`src/rtl/fib_pkg.sv`:
```
// Shared constants, FSM state type and digit-count helper for the Fibonacci BCD stage.
package fib_pkg;

    localparam int FIB_IN_W       = 32;
    localparam int FIB_BCD_DIGITS = 10;

    typedef enum logic [1:0] {
        IDLE  = 2'd0,
        SHIFT = 2'd1,
        DONE  = 2'd2
    } fib_bcd_state_t;

    // Smallest digit count d with 10^d >= 2^w, i.e. enough to hold any w-bit value.
    function automatic int fib_bcd_digits(input int w);
        longint unsigned lim;
        longint unsigned p;
        int              d;
        lim = 64'd1 << w;
        p   = 64'd1;
        d   = 0;
        for (int i = 0; i < 20; i++) begin
            if (p < lim) begin
                p = p * 64'd10;
                d = d + 1;
            end
        end
        return d;
    endfunction

endpackage

```
`src/rtl/fib_bcd_adjust.sv`:
```
// Double-dabble correction: every BCD digit >= 5 gets +3, no carry between digits.
module fib_bcd_adjust
    import fib_pkg::*;
#(
    parameter int DIGITS = FIB_BCD_DIGITS
) (
    input  logic [4*DIGITS-1:0] bcd,
    output logic [4*DIGITS-1:0] adj
);

    always_comb begin
        adj = '0;
        for (int i = 0; i < DIGITS; i++) begin
            if (bcd[4*i +: 4] >= 4'd5)
                adj[4*i +: 4] = bcd[4*i +: 4] + 4'd3;
            else
                adj[4*i +: 4] = bcd[4*i +: 4];
        end
    end

endmodule

```
`src/rtl/fib_bcd_converter.sv`:
```
// Sequential binary-to-BCD converter (one bit per cycle) with valid/ready output.
// Optional wrap detector enabled by defining FIB_BCD_OVF_EN.
module fib_bcd_converter
    import fib_pkg::*;
#(
    parameter int IN_W   = FIB_IN_W,
    parameter int DIGITS = FIB_BCD_DIGITS
) (
    input  logic                 clk,
    input  logic                 rst,
    input  logic [IN_W-1:0]      in_data,
    input  logic                 in_valid,
    output logic                 in_ready,
    output logic [4*DIGITS-1:0]  out_bcd,
    output logic                 out_valid,
    input  logic                 out_ready,
`ifdef FIB_BCD_OVF_EN
    output logic                 ovf,
`endif
    output fib_bcd_state_t       dbg_state
);

    // Handshake: a transfer happens on a rising edge where valid and ready are both high;
    // the producer holds data stable while valid is high and ready is low.

    localparam int CW = $clog2(IN_W + 1);
    localparam int BW = 4 * DIGITS;

    if (DIGITS < fib_bcd_digits(IN_W)) begin : g_digits_chk
        $error("DIGITS too small for IN_W");
    end

    fib_bcd_state_t  state;
    logic [IN_W-1:0] bin;
    logic [BW-1:0]   bcd;
    logic [BW-1:0]   bcd_adj;
    logic [CW-1:0]   count;
    logic            unused_adj_msb;

    fib_bcd_adjust #(.DIGITS(DIGITS)) u_adjust (
        .bcd (bcd),
        .adj (bcd_adj)
    );

    // The digit count guarantees the top bit never carries a value out of the accumulator.
    assign unused_adj_msb = bcd_adj[BW-1];

    always_ff @(posedge clk or posedge rst) begin
        if (rst) begin
            state     <= IDLE;
            bin       <= '0;
            bcd       <= '0;
            count     <= '0;
            out_valid <= 1'b0;
        end else begin
            case (state)
                IDLE: begin
                    if (in_valid) begin
                        bin   <= in_data;
                        bcd   <= '0;
                        count <= CW'(IN_W);
                        state <= SHIFT;
                    end
                end
                SHIFT: begin
                    bcd   <= {bcd_adj[BW-2:0], bin[IN_W-1]};
                    bin   <= {bin[IN_W-2:0], 1'b0};
                    count <= count - 1'b1;
                    if (count == CW'(1)) begin
                        state     <= DONE;
                        out_valid <= 1'b1;
                    end
                end
                DONE: begin
                    if (out_ready) begin
                        state     <= IDLE;
                        out_valid <= 1'b0;
                    end
                end
                default: state <= IDLE;
            endcase
        end
    end

    assign in_ready  = (state == IDLE);
    assign out_bcd   = bcd;
    assign dbg_state = state;

`ifdef FIB_BCD_OVF_EN
    logic [IN_W-1:0] prev;

    // A smaller term than the previous accepted one means the sequence wrapped.
    always_ff @(posedge clk or posedge rst) begin
        if (rst) begin
            prev <= '0;
            ovf  <= 1'b0;
        end else if (state == IDLE && in_valid) begin
            if (in_data < prev)
                ovf <= 1'b1;
            prev <= in_data;
        end
    end
`endif

endmodule

```
`config.mk`:
```
export PLATFORM = ihp-sg13g2
export DESIGN_NAME = fib_bcd_converter
export DESIGN_NICKNAME = d
export VERILOG_FILES = /design/src/rtl/fib_pkg.sv /design/src/rtl/fib_bcd_adjust.sv /design/src/rtl/fib_bcd_converter.sv
export SDC_FILE = /design/constraint.sdc
export NUM_CORES = 1
export LEC_CHECK = 0
export ABC_CLOCK_PERIOD_IN_PS = 3800
export BUFFER_PORTS_ARGS = -buffer_cell sg13g2_buf_2
export CAP_MARGIN = 10
export CORE_ASPECT_RATIO = 1.4
export CORE_MARGIN = 22
export CORE_UTILIZATION = 55
export DETAILED_ROUTE_END_ITERATION = 10
export GPL_ROUTABILITY_DRIVEN = 0
export GPL_TIMING_DRIVEN = 0
export PLACE_DENSITY_LB_ADDON = 0.15
export SLEW_MARGIN = 20
export SYNTH_ARGS = -nofsm -noshare
export SYNTH_HDL_FRONTEND = slang
export SYNTH_SLANG_ARGS = --single-unit
```
`constraint.sdc`:
```
create_clock -name clk -period 3.8 [get_ports clk]
set_input_delay 0.76 -clock clk [delete_from_list [all_inputs] [get_ports clk]]
set_output_delay 0.76 -clock clk [all_outputs]
set_load 0.02 [all_outputs]
```
`ihp-sg13g2_excerpts/config.mk`:
```
# From ihp-sg13g2/config.mk (excerpt)
# The design's config.mk overrides what is set with ?=.
export DONT_USE_CELLS += \
sg13g2_lgcp_1 \
sg13g2_sighold \
sg13g2_slgcp_1 \
sg13g2_dfrbp_2
export MIN_ROUTING_LAYER    ?= Metal2
export MAX_ROUTING_LAYER    ?= Metal5
```
`ihp-sg13g2_excerpts/tech.lef`:
```
# From ihp-sg13g2/lef/sg13g2_tech.lef (excerpt)
LAYER Metal1
  TYPE ROUTING ;
  DIRECTION HORIZONTAL ;
  PITCH 0.42 ;
  WIDTH 0.16 ;
END Metal1
LAYER Metal2
  TYPE ROUTING ;
  DIRECTION VERTICAL ;
  PITCH 0.48 ;
  WIDTH 0.20 ;
END Metal2
LAYER Metal3
  TYPE ROUTING ;
  DIRECTION HORIZONTAL ;
  PITCH 0.42 ;
  WIDTH 0.20 ;
END Metal3
LAYER Metal4
  TYPE ROUTING ;
  DIRECTION VERTICAL ;
  PITCH 0.48 ;
  WIDTH 0.20 ;
END Metal4
LAYER Metal5
  TYPE ROUTING ;
  DIRECTION HORIZONTAL ;
  PITCH 0.42 ;
  WIDTH 0.20 ;
END Metal5
# From ihp-sg13g2/lef/sg13g2_stdcell.lef (excerpt)
SITE CoreSite
  CLASS CORE ;
  SIZE 0.48 BY 3.78 ;
END CoreSite
```
`ihp-sg13g2_excerpts/setRC.tcl`:
```
# From ihp-sg13g2/setRC.tcl (excerpt)
# kohm/um and pF/um, for estimates until the routed wires are extracted.
set_layer_rc -layer Metal2 -resistance 2.53519E-03 -capacitance 1.69121E-04
set_layer_rc -layer Metal3 -resistance 1.54329E-03 -capacitance 1.82832E-04
set_layer_rc -layer Metal4 -resistance 6.31424E-04 -capacitance 1.66454E-04
set_layer_rc -layer Metal5 -resistance 6.84051E-04 -capacitance 8.57431E-05
set_wire_rc -signal -resistance 2.07259E-03 -capacitance 1.73072E-04
set_wire_rc -clock -resistance 2.48603E-03 -capacitance 1.44812E-04
```
`ihp-sg13g2_excerpts/cells.lib`:
```
/* Parts of the Liberty data used for synthesis and timing (excerpt, values as in the source).
   Cells: for some kinds of gate, the type with the most instances after synthesis (run 1). Some
   cells of the worst setup path after layout (run 1) are included. Delay tables are given for some
   arcs of that path, cut to the rows and columns near its slews and loads. Everything else is left
   out. */
/* ihp-sg13g2/lib/sg13g2_stdcell_typ_1p20V_25C.lib */
library (sg13g2_stdcell_typ_1p20V_25C) {
  delay_model : table_lookup;
  capacitive_load_unit (1,pf);
  leakage_power_unit : "1pW";
  time_unit : "1ns";
  voltage_unit : "1V";
  input_threshold_pct_fall : 50;
  input_threshold_pct_rise : 50;
  nom_temperature : 25;
  nom_voltage : 1.2;
  output_threshold_pct_fall : 50;
  output_threshold_pct_rise : 50;
  slew_lower_threshold_pct_fall : 20;
  slew_lower_threshold_pct_rise : 20;
  slew_upper_threshold_pct_fall : 80;
  slew_upper_threshold_pct_rise : 80;
  operating_conditions (sg13g2_stdcell_typ_1p20V_25C) {
    process : 1;
    temperature : 25;
    voltage : 1.2;
  }
  lu_table_template (TIMING_DELAY_7x7ds1) {
    variable_1 : input_net_transition;
    variable_2 : total_output_net_capacitance;
  }
  cell (sg13g2_a22oi_1) {
    area : 10.8486;
    cell_leakage_power : 138.865;
    pin (Y) {
      direction : "output";
      function : "!((A1*A2)+(B1*B2))";
    }
    pin (A1) {
      direction : "input";
      capacitance : 0.00310361;
    }
    pin (A2) {
      direction : "input";
      capacitance : 0.00309569;
    }
    pin (B1) {
      direction : "input";
      capacitance : 0.00303787;
    }
    pin (B2) {
      direction : "input";
      capacitance : 0.00301539;
    }
  }
  cell (sg13g2_buf_1) {
    area : 7.2576;
    pin (X) {
      direction : "output";
      function : "A";
      timing () {
        related_pin : "A";
        timing_sense : positive_unate;
        timing_type : combinational;
        cell_rise (TIMING_DELAY_7x7ds1) {
          index_1 ("0.0186, 0.0966");
          index_2 ("0.039, 0.0648");
          values ( \
            "0.158891, 0.230819", \
            "0.192875, 0.26469" \
          );
        }
      }
    }
    pin (A) {
      direction : "input";
      capacitance : 0.00226339;
    }
  }
  cell (sg13g2_buf_8) {
    area : 23.5872;
    pin (X) {
      direction : "output";
      function : "A";
      timing () {
        related_pin : "A";
        timing_sense : positive_unate;
        timing_type : combinational;
        cell_rise (TIMING_DELAY_7x7ds1) {
          index_1 ("0.0186, 0.0966, 0.174, 0.3294, 0.6408");
          index_2 ("0.001, 0.1872");
          values ( \
            "0.0558704, 0.128711", \
            "0.0936785, 0.167695", \
            "0.118276, 0.194256", \
            "0.153844, 0.234287", \
            "0.202884, 0.292883" \
          );
        }
      }
    }
    pin (A) {
      direction : "input";
      capacitance : 0.00856578;
    }
  }
  cell (sg13g2_dfrbpq_1) {
    area : 48.9888;
    cell_leakage_power : 510.516;
    pin (Q) {
      direction : "output";
      function : "IQ";
      timing () {
        related_pin : "CLK";
        timing_sense : non_unate;
        timing_type : rising_edge;
        cell_rise (TIMING_DELAY_7x7ds1) {
          index_1 ("0.0186, 0.0966, 0.174");
          index_2 ("0.001, 0.0234, 0.039");
          values ( \
            "0.156312, 0.221556, 0.264872", \
            "0.193883, 0.259702, 0.303134", \
            "0.219552, 0.28525, 0.328671" \
          );
        }
      }
    }
    pin (CLK) {
      direction : "input";
      capacitance : 0.00276968;
    }
    pin (D) {
      direction : "input";
      capacitance : 0.00141962;
    }
    pin (RESET_B) {
      direction : "input";
      capacitance : 0.00508666;
    }
    ff (IQ,IQN) {
      clear : "RESET_B'";
      clocked_on : "CLK";
      next_state : "D";
    }
  }
  cell (sg13g2_nand2_1) {
    area : 7.2576;
    cell_leakage_power : 81.2456;
    pin (Y) {
      direction : "output";
      function : "!(A*B)";
    }
    pin (A) {
      direction : "input";
      capacitance : 0.00288593;
    }
    pin (B) {
      direction : "input";
      capacitance : 0.00297812;
    }
  }
  cell (sg13g2_nand2b_1) {
    area : 9.072;
    pin (Y) {
      direction : "output";
      function : "!(!A_N*B)";
      timing () {
        related_pin : "A_N";
        timing_sense : positive_unate;
        timing_type : combinational;
        cell_rise (TIMING_DELAY_7x7ds1) {
          index_1 ("0.174, 0.3294, 0.6408");
          index_2 ("0.001, 0.0234, 0.039");
          values ( \
            "0.106475, 0.173123, 0.216762", \
            "0.136113, 0.205001, 0.248552", \
            "0.176159, 0.251246, 0.294552" \
          );
        }
      }
    }
    pin (A_N) {
      direction : "input";
      capacitance : 0.00224218;
    }
    pin (B) {
      direction : "input";
      capacitance : 0.00302537;
    }
  }
  cell (sg13g2_o21ai_1) {
    area : 9.072;
    cell_leakage_power : 126.64;
    pin (Y) {
      direction : "output";
      function : "!((A1+A2)*B1)";
      timing () {
        related_pin : "A1";
        timing_sense : negative_unate;
        timing_type : combinational;
        cell_fall (TIMING_DELAY_7x7ds1) {
          index_1 ("0.174, 0.3294, 0.6408");
          index_2 ("0.001, 0.0234, 0.039");
          values ( \
            "0.089886, 0.206298, 0.274053", \
            "0.11147, 0.254549, 0.329951", \
            "0.137592, 0.328458, 0.419869" \
          );
        }
      }
    }
    pin (A1) {
      direction : "input";
      capacitance : 0.00337155;
    }
    pin (A2) {
      direction : "input";
      capacitance : 0.0033406;
    }
    pin (B1) {
      direction : "input";
      capacitance : 0.00320963;
    }
  }
}
```
# Use of the excerpt's cells after synthesis (run 1)
synth_cell_usage:
  columns: ["cell_type", "n", "total_area_um2"]
  rows:
  - ["dfrbpq_1", 81, 3968.1]
  - ["o21ai_1", 67, 607.8]
  - ["a22oi_1", 66, 716.0]
  - ["nand2_1", 61, 442.7]
  - ["buf_8", 14, 330.2]
  - ["nand2b_1", 12, 108.9]
  - ["buf_1", 10, 72.6]
  - ["types not in the excerpt (19)", 165, 1554.9]
  - ["total", 476, 7801.2]

# Worst setup path after layout (run 1), arc by arc
# Extracted parasitics: loads include the wires, and delays are computed at the effective capacitance, not at the whole load.
layout_path_start:
  path_kind: "flip-flop to flip-flop"
  launch_clk_at_ns: 0.2933
layout_path_arcs:
  columns: ["cell_type", "pins", "edge_in_out", "input_wire_delay_ns", "in_slew_ns", "output_load_pF", "cell_delay_ns", "t_out_ns"]
  rows:
  - ["dfrbpq_1", "CLK -> Q", "rise -> rise", 0.0000, 0.0278, 0.0184, 0.2115, 0.5048]
  - ["buf_8", "A -> X", "rise -> rise", 0.0003, 0.0826, 0.0149, 0.0924, 0.5974]
  - ["buf_1", "A -> X", "rise -> rise", 0.0002, 0.0239, 0.0452, 0.1780, 0.7756]
  - ["nand2b_1", "A_N -> Y", "rise -> rise", 0.0002, 0.1890, 0.0093, 0.1340, 0.9098]
  - ["buf_8", "A -> X", "rise -> rise", 0.0000, 0.0527, 0.0168, 0.0786, 0.9885]
  - ["buf_1", "A -> X", "rise -> rise", 0.0001, 0.0233, 0.0593, 0.2169, 1.2055]
  - ["buf_8", "A -> X", "rise -> rise", 0.0004, 0.2455, 0.0216, 0.1432, 1.3491]
  - ["buf_1", "A -> X", "rise -> rise", 0.0001, 0.0346, 0.0622, 0.2300, 1.5792]
  - ["buf_8", "A -> X", "rise -> rise", 0.0002, 0.2572, 0.0171, 0.1441, 1.7236]
  - ["buf_1", "A -> X", "rise -> rise", 0.0000, 0.0333, 0.0508, 0.1977, 1.9212]
  - ["o21ai_1", "A1 -> Y", "rise -> fall", 0.0006, 0.2114, 0.0070, 0.1278, 2.0497]
layout_path_end:
  t_arrival_ns: 2.0498
  t_required_ns: 3.9610
  setup_slack_ns: 1.9112

==> run metrics, run 1 <==
R2R Setup Slk=between 1.5 and 2 ns; status=complete, but fails checks; Multi-input gate area=3130 um2; Metal3 wire length=6570 um; Remaining Overflow, GRT=0; initial core utilization=about 56%; Syn Nets=512; Critical Path Sink=out_bcd[10]; die area=26,800 um2; clk buf depth=2; die height=between 150 and 200 um; Setup TNS=0 ns; Leak=349 nW; count of final hold-check violations=0; max-cap violations=0; Clk network pwr share=22.7%; die extent in x=145 um; register area share after synthesis=50.9%; WP buf/inv=8; crit path DAT=2.05 ns; WL final=16,800 um; reg2reg end=out_bcd[10]; post-route antenna net violation count=0; Num CTS Buffers=17; Detailed Route Iter0 Violations=383; Slowest-stage cell, CP=buf_1; worst-path maximum fanout=8; TritonCTS clock tree=built; clk root buf=buf_8; failing checks=fanout limit; Critical Path Max Stage Delay=around 0.23 ns; Slew HR=between 80% and 90%; largest net degree at the start of global routing=17; worst-skew pair later-pin latency=about 0.30 ns; Area growth syn-to-layout=23.6%; Worst setup SP type=flop; Metal4 wire len=between 700 and 800 um; WHS=0.284 ns; crit-path cells=buf_8 -> buf_1 -> nand2b_1 -> buf_8 -> buf_1 -> buf_8 -> buf_1 -> buf_8 -> buf_1 -> o21ai_1; Achievable Freq=529 MHz; htree depth=4; RSZ-0062 raised after global routing=no; crit path launch=dbg_state[1]; WS Path Type=flop to flop; hpwl dp=12,700 um; GRT Util Overall=under 10%; synth warn=1; P_sw=1.21 mW; Nets=651; Logic pwr share=31.1%; vias in the first global route=3,848; final setup margin=1.91 ns; FF-to-FF Start=dbg_state[1]; I/O pin cnt=80; synthesized area per cell=16.4 um2; r2r worst-path depth=10; wire length of the first global-routing pass=between 20,000 and 30,000 um; diode count=0; Vias=between 3,000 and 4,000; maximum vdd drop=2960 uV; Post-CTS Setup Inserts=0; clock-pin slew on the worst setup and hold paths=0.03 ns; pre-CTS setup slack=1.96 ns; ratio of final minimum period to clock period=49.7%; cell area after synthesis=around 7800 um2; synthesis-stage register bit count=81; post-synthesis cell count=476; Setup Viol. Count Final=0; post-CTS sizing=0; share of post-route cells with drive strength above 1=20.4%; Internal Power=2.88 mW; CTS Hold Bufs=0; Tapcells=0; Final min period=1.89 ns; iteration count of the initial detailed-routing pass=4; predominant post-synthesis flop cell=dfrbpq_1; Placeable Area=14,000 um2; Pins Over Slew Limit=0; worst hold path class=flop to flop; Reg area=3970 um2; vias per inst=6.24; # DRC=0; initial antenna violation count=0; CP Capture Type=flop; wl on Metal2=9410 um; clk sinks=81; input/output buffers=78; Slew @ Worst Pin=0.257 ns; Routed WL per cell=26.7 um; number of fill cells=roughly 670; CP Depth=10; switching power share of the total=29.6%; CP top delay family=buffers and inverters; count of cell types in the netlist=26; PwrDens=424 nW/um2; sequential share of power=a little under half; max-fanout violation count=1; Top Layer Used=Metal5; Fin Clk Skew=0.00366 ns; Core Rows=37; Worst Path Required=around 4.0 ns
==> routing by layer <==
metal | track usage (%) | up-vias
Metal1 | - | 2002
Metal2 | 24.9 | 1796
Metal3 | 11.5 | 121
Metal4 | 0.601 | 2
Metal5 | 0 | -
==> kinds of logic after synthesis <==
group / Yosys count / share of synthesized area (%)
compound gates: 145 / 18.7
buf+inv: 61 / 9.07
xor+xnor: 9 / 1.67
flops: 81 / 50.9
simple gates: 178 / 19.3
mux: 2 / 0.465
==> worst min path at each step <==
stage / from / end / slack (ns) / cells past startpoint
2_1_floorplan: bin[0] / bin[0] / 0.26 / 2
3_3_place_gp: bin[31] / bin[31] / 0.27 / 2
3_5_place_dp: bin[25] / bin[25] / 0.28 / 2
4_1_cts: bin[25] / bin[25] / 0.29 / 2
5_1_grt: bin[17] / bin[17] / 0.30 / 2
6_report: bin[25] / bin[25] / 0.28 / 2
==> placed cells by master, fill, tap and decap left out, types with 12 or more instances in the layout <==
cell	count
buf_2	84
dfrbpq_1	81
o21ai_1	67
a22oi_1	66
nand2_1	61
buf_1	52
inv_1	40
nor2b_1	34
nor2_1	32
buf_16	17
buf_8	15
nand2b_1	12
==> sequential cells by signal (all words and copies together), names as in the netlist <==
name,count
out_bcd,40
out_valid,1
bin,32
count,6
dbg_state,2
==> per-stage QoR <==
step	std cells	area [um2]	total power [mW]	util [%]
after floorplan	476	7800	2.73	-
after global placement	554	8510	3.06	60.7
after detailed placement	596	8820	3.16	62.8
after CTS	628	9650	4.10	68.8
after global routing	628	9650	4.30	68.8
final	628	9650	4.09	68.8
==> worst reg2reg max path: stages (launching register included) <==
cell,delay [ns]
dfrbpq_1,0.21
buf_8,0.09
buf_1,0.18
nand2b_1,0.13
buf_8,0.08
buf_1,0.22
buf_8,0.14
buf_1,0.23
buf_8,0.14
buf_1,0.20
o21ai_1,0.13
==> Yosys cell counts (4+ instances only) <==
cell      count  area [um2]
buf_1        10        72.6
or2_1         9        81.6
nor3_2        4        65.3
buf_4         4        58.1
nor3_1       10        90.7
o21ai_1      67         608
buf_8        14         330
dfrbpq_1     81        3970
nand3_1      11        99.8
nand2b_1     12         109
nand2_1      61         443
a21o_1        5        63.5
nor2b_1      34         308
a22oi_1      66         716
buf_2         6        54.4
nor2_1       32         232
a21oi_1       6        54.4
xnor2_1       9         131
inv_1        25         136
==> power by group through the flow <==
stage / Combinational, mW / Clock, mW / Sequential (mW)
finish: 1.27 / 0.928 / 1.89
global route: 1.40 / 0.979 / 1.92
CTS: 1.28 / 0.940 / 1.88
detailed placement: 1.26 / 0 / 1.89
global placement: 1.18 / 0 / 1.88
floorplan: 0.785 / 0 / 1.94
==> cell type report <==
type	count	area share, %
Timing Repair Buffer	120	10.5
Clock inverter	15	0.846
Multi-Input combinational cell	334	32.4
Clock buffer	17	7.77
Inverter	26	1.52
Sequential cell	81	41.1
Buffer	35	5.81
No activity file was read; power rests on OpenSTA's default activity.
==> run 2: changes to the inputs <==
ABC_CLOCK_PERIOD_IN_PS = 2000   (was 3800)
clock period = 2 ns   (was 3.8 ns; I/O delays follow)
==> run 2 against run 1 <==
Against the previous run:
- routed wire length down 1.4%
- the run still ends with fanout limit unresolved
- via count increased by 0.43%
- clock power increased by 89%
- critical endpoint is now out_bcd[34]
- cell count unchanged
- die area unchanged
- clock-buffer cell count is the same
- clock skew is 0.0050 ns higher
==> run metrics, run 2 (synthesis results as in run 1) <==
Pins Over Slew Limit=0; Metal4 GRT Util=0.530%; Metal4 wire len=around 1100 um; fin cells=628; Largest register FFs=40; Layout Utilization=about 69%; status=complete, but fails checks; crit-path cells=buf_8 -> buf_1 -> nand2b_1 -> buf_8 -> buf_1 -> buf_8 -> buf_1 -> buf_8 -> buf_1 -> o21ai_1; worst-skew pair later-pin latency=0.29 ns; Critical Path Max Stage Delay=between 0.2 and 0.25 ns; clk buf depth=2; die area=about 27,000 um2; Setup TNS=0 ns; number of fill cells=692; CP Capture Type=flop; Cell Count Post-Placement=596; diode count=0; wire length of the first global-routing pass=between 20,000 and 30,000 um; clk sinks=81; Metal3 wire length=6530 um; Routed WL per cell=26.3 um; Slowest-stage cell, CP=dfrbpq_1; failing checks=fanout limit; initial core utilization=a little under three fifths; Detailed Route Iter0 Violations=around 310; Tapcells=0; post-CTS sizing=0; max-fanout violation count=1; htree depth=4; Core Rows=37; die extent in x=145 um; CTS Hold Bufs=0; Final min period=1.86 ns; maximum vdd drop=between 15,000 and 20,000 uV; clk root buf=buf_8; Slew HR=90.2%; gr busiest metal=Metal2; RSZ-0062 raised after global routing=no; vias per inst=between 6 and 7; GRT Util Overall=8.71%; commonest non-fill, non-tap cell in the layout=buf_2; TritonCTS clock tree=built; ratio of final minimum period to clock period=slightly above 90%; most frequent cells in the layout=84 x buf_2, 81 x dfrbpq_1, 67 x o21ai_1, 66 x a22oi_1, 61 x nand2_1; WS Path Type=flop to flop; pre-CTS setup slack=0.141 ns; Slew @ Worst Pin=roughly 0.25 ns; vias in the first global route=3,863; Leak=343 nW; # DRC=0; GR Util Metal2=between 20% and 30%; WL final=16,500 um; WHS=0.282 ns; Fin Clk Skew=0.00861 ns; wl on Metal2=approximately 9000 um; crit path DAT=2.03 ns; Metal3 Usage GRT=11.6%; PwrDens=about 800 nW/um2; final setup margin=0.135 ns; hpwl dp=12,600 um; Worst setup SP type=flop; worst-path maximum fanout=8; Num CTS Buffers=17; max-cap violations=0; worst hold path class=flop to flop; iteration count of the initial detailed-routing pass=4; clock-pin slew on the worst setup and hold paths=0.03 ns; Nets=651; initial antenna violation count=0; post-route antenna net violation count=0; Area growth syn-to-layout=23.6%; share of post-route cells with drive strength above 1=between 20% and 30%; Post-CTS Setup Inserts=0; Worst Path Required=2.17 ns; Achievable Freq=536 MHz; I/O pin cnt=80; largest net degree at the start of global routing=17; die height=185 um; count of final hold-check violations=0; Placeable Area=14,000 um2; input/output buffers=78; Remaining Overflow, GRT=0; Vias=roughly 3,900; Setup Viol. Count Final=0
==> run 2: cell types whose count changed in the layout (fill, tap and decap cells not counted) <==
cell,change
inv_1,-1
inv_2,+1
==> run 2: metal layers <==
layer | share of wire (%) | vias up
Metal5 | 0 | -
Metal4 | 6.4 | 0
Metal3 | 40 | 137
Metal2 | 54 | 1796
Metal1 | - | 2005
==> run 2: layout make-up <==
type / instances / area (um2) / area share (%)
plain buffers: 35 / 561 / 5.81
clock buffers: 17 / 749 / 7.77
clock inverters: 15 / 81.6 / 0.846
inverters: 26 / 149 / 1.54
multi-input cells: 334 / 3130 / 32.4
flip-flops and latches: 81 / 3970 / 41.1
repair buffers: 120 / 1010 / 10.5
==> run 2: critical path, delay by kind of cell, from the launching register on <==
kind | cells | cell delay (ns)
simple gates | 1 | 0.13
compound gates | 1 | 0.11
buf+inv | 8 | 1.28
flops | 1 | 0.23
==> run 2: through the flow <==
stage	area, um2	total power [mW]
6_report	9650	7.74
5_1_grt	9650	8.17
4_1_cts	9650	7.78
3_5_place_dp	8820	5.99
3_3_place_gp	8510	5.81
2_1_floorplan	7810	5.18
==> run 2: final timing paths <==
| check | to | cells after the start | slack [ns] | start |
|---|---|---|---|---|
| worst max-delay path | out_bcd[34] | 10 | 0.14 | dbg_state[1] |
| worst min-delay path | bin[15] | 2 | 0.28 | bin[15] |
| worst max register to register | out_bcd[34] | 10 | 0.14 | dbg_state[1] |
| worst min register to register | bin[15] | 2 | 0.28 | bin[15] |
| max in group asynchronous | out_bcd[7] | 5 | 0.99 | rst |
| min in group asynchronous | bin[5] | 4 | 0.58 | rst |
==> run 2: power by group <==
part / total, mW / switching [mW] / internal (mW)
Clock: 1.75 / 0.535 / 1.22
Combinational: 2.40 / 1.30 / 1.10
Sequential: 3.59 / 0.435 / 3.15
Total: 7.74 / 2.27 / 5.46
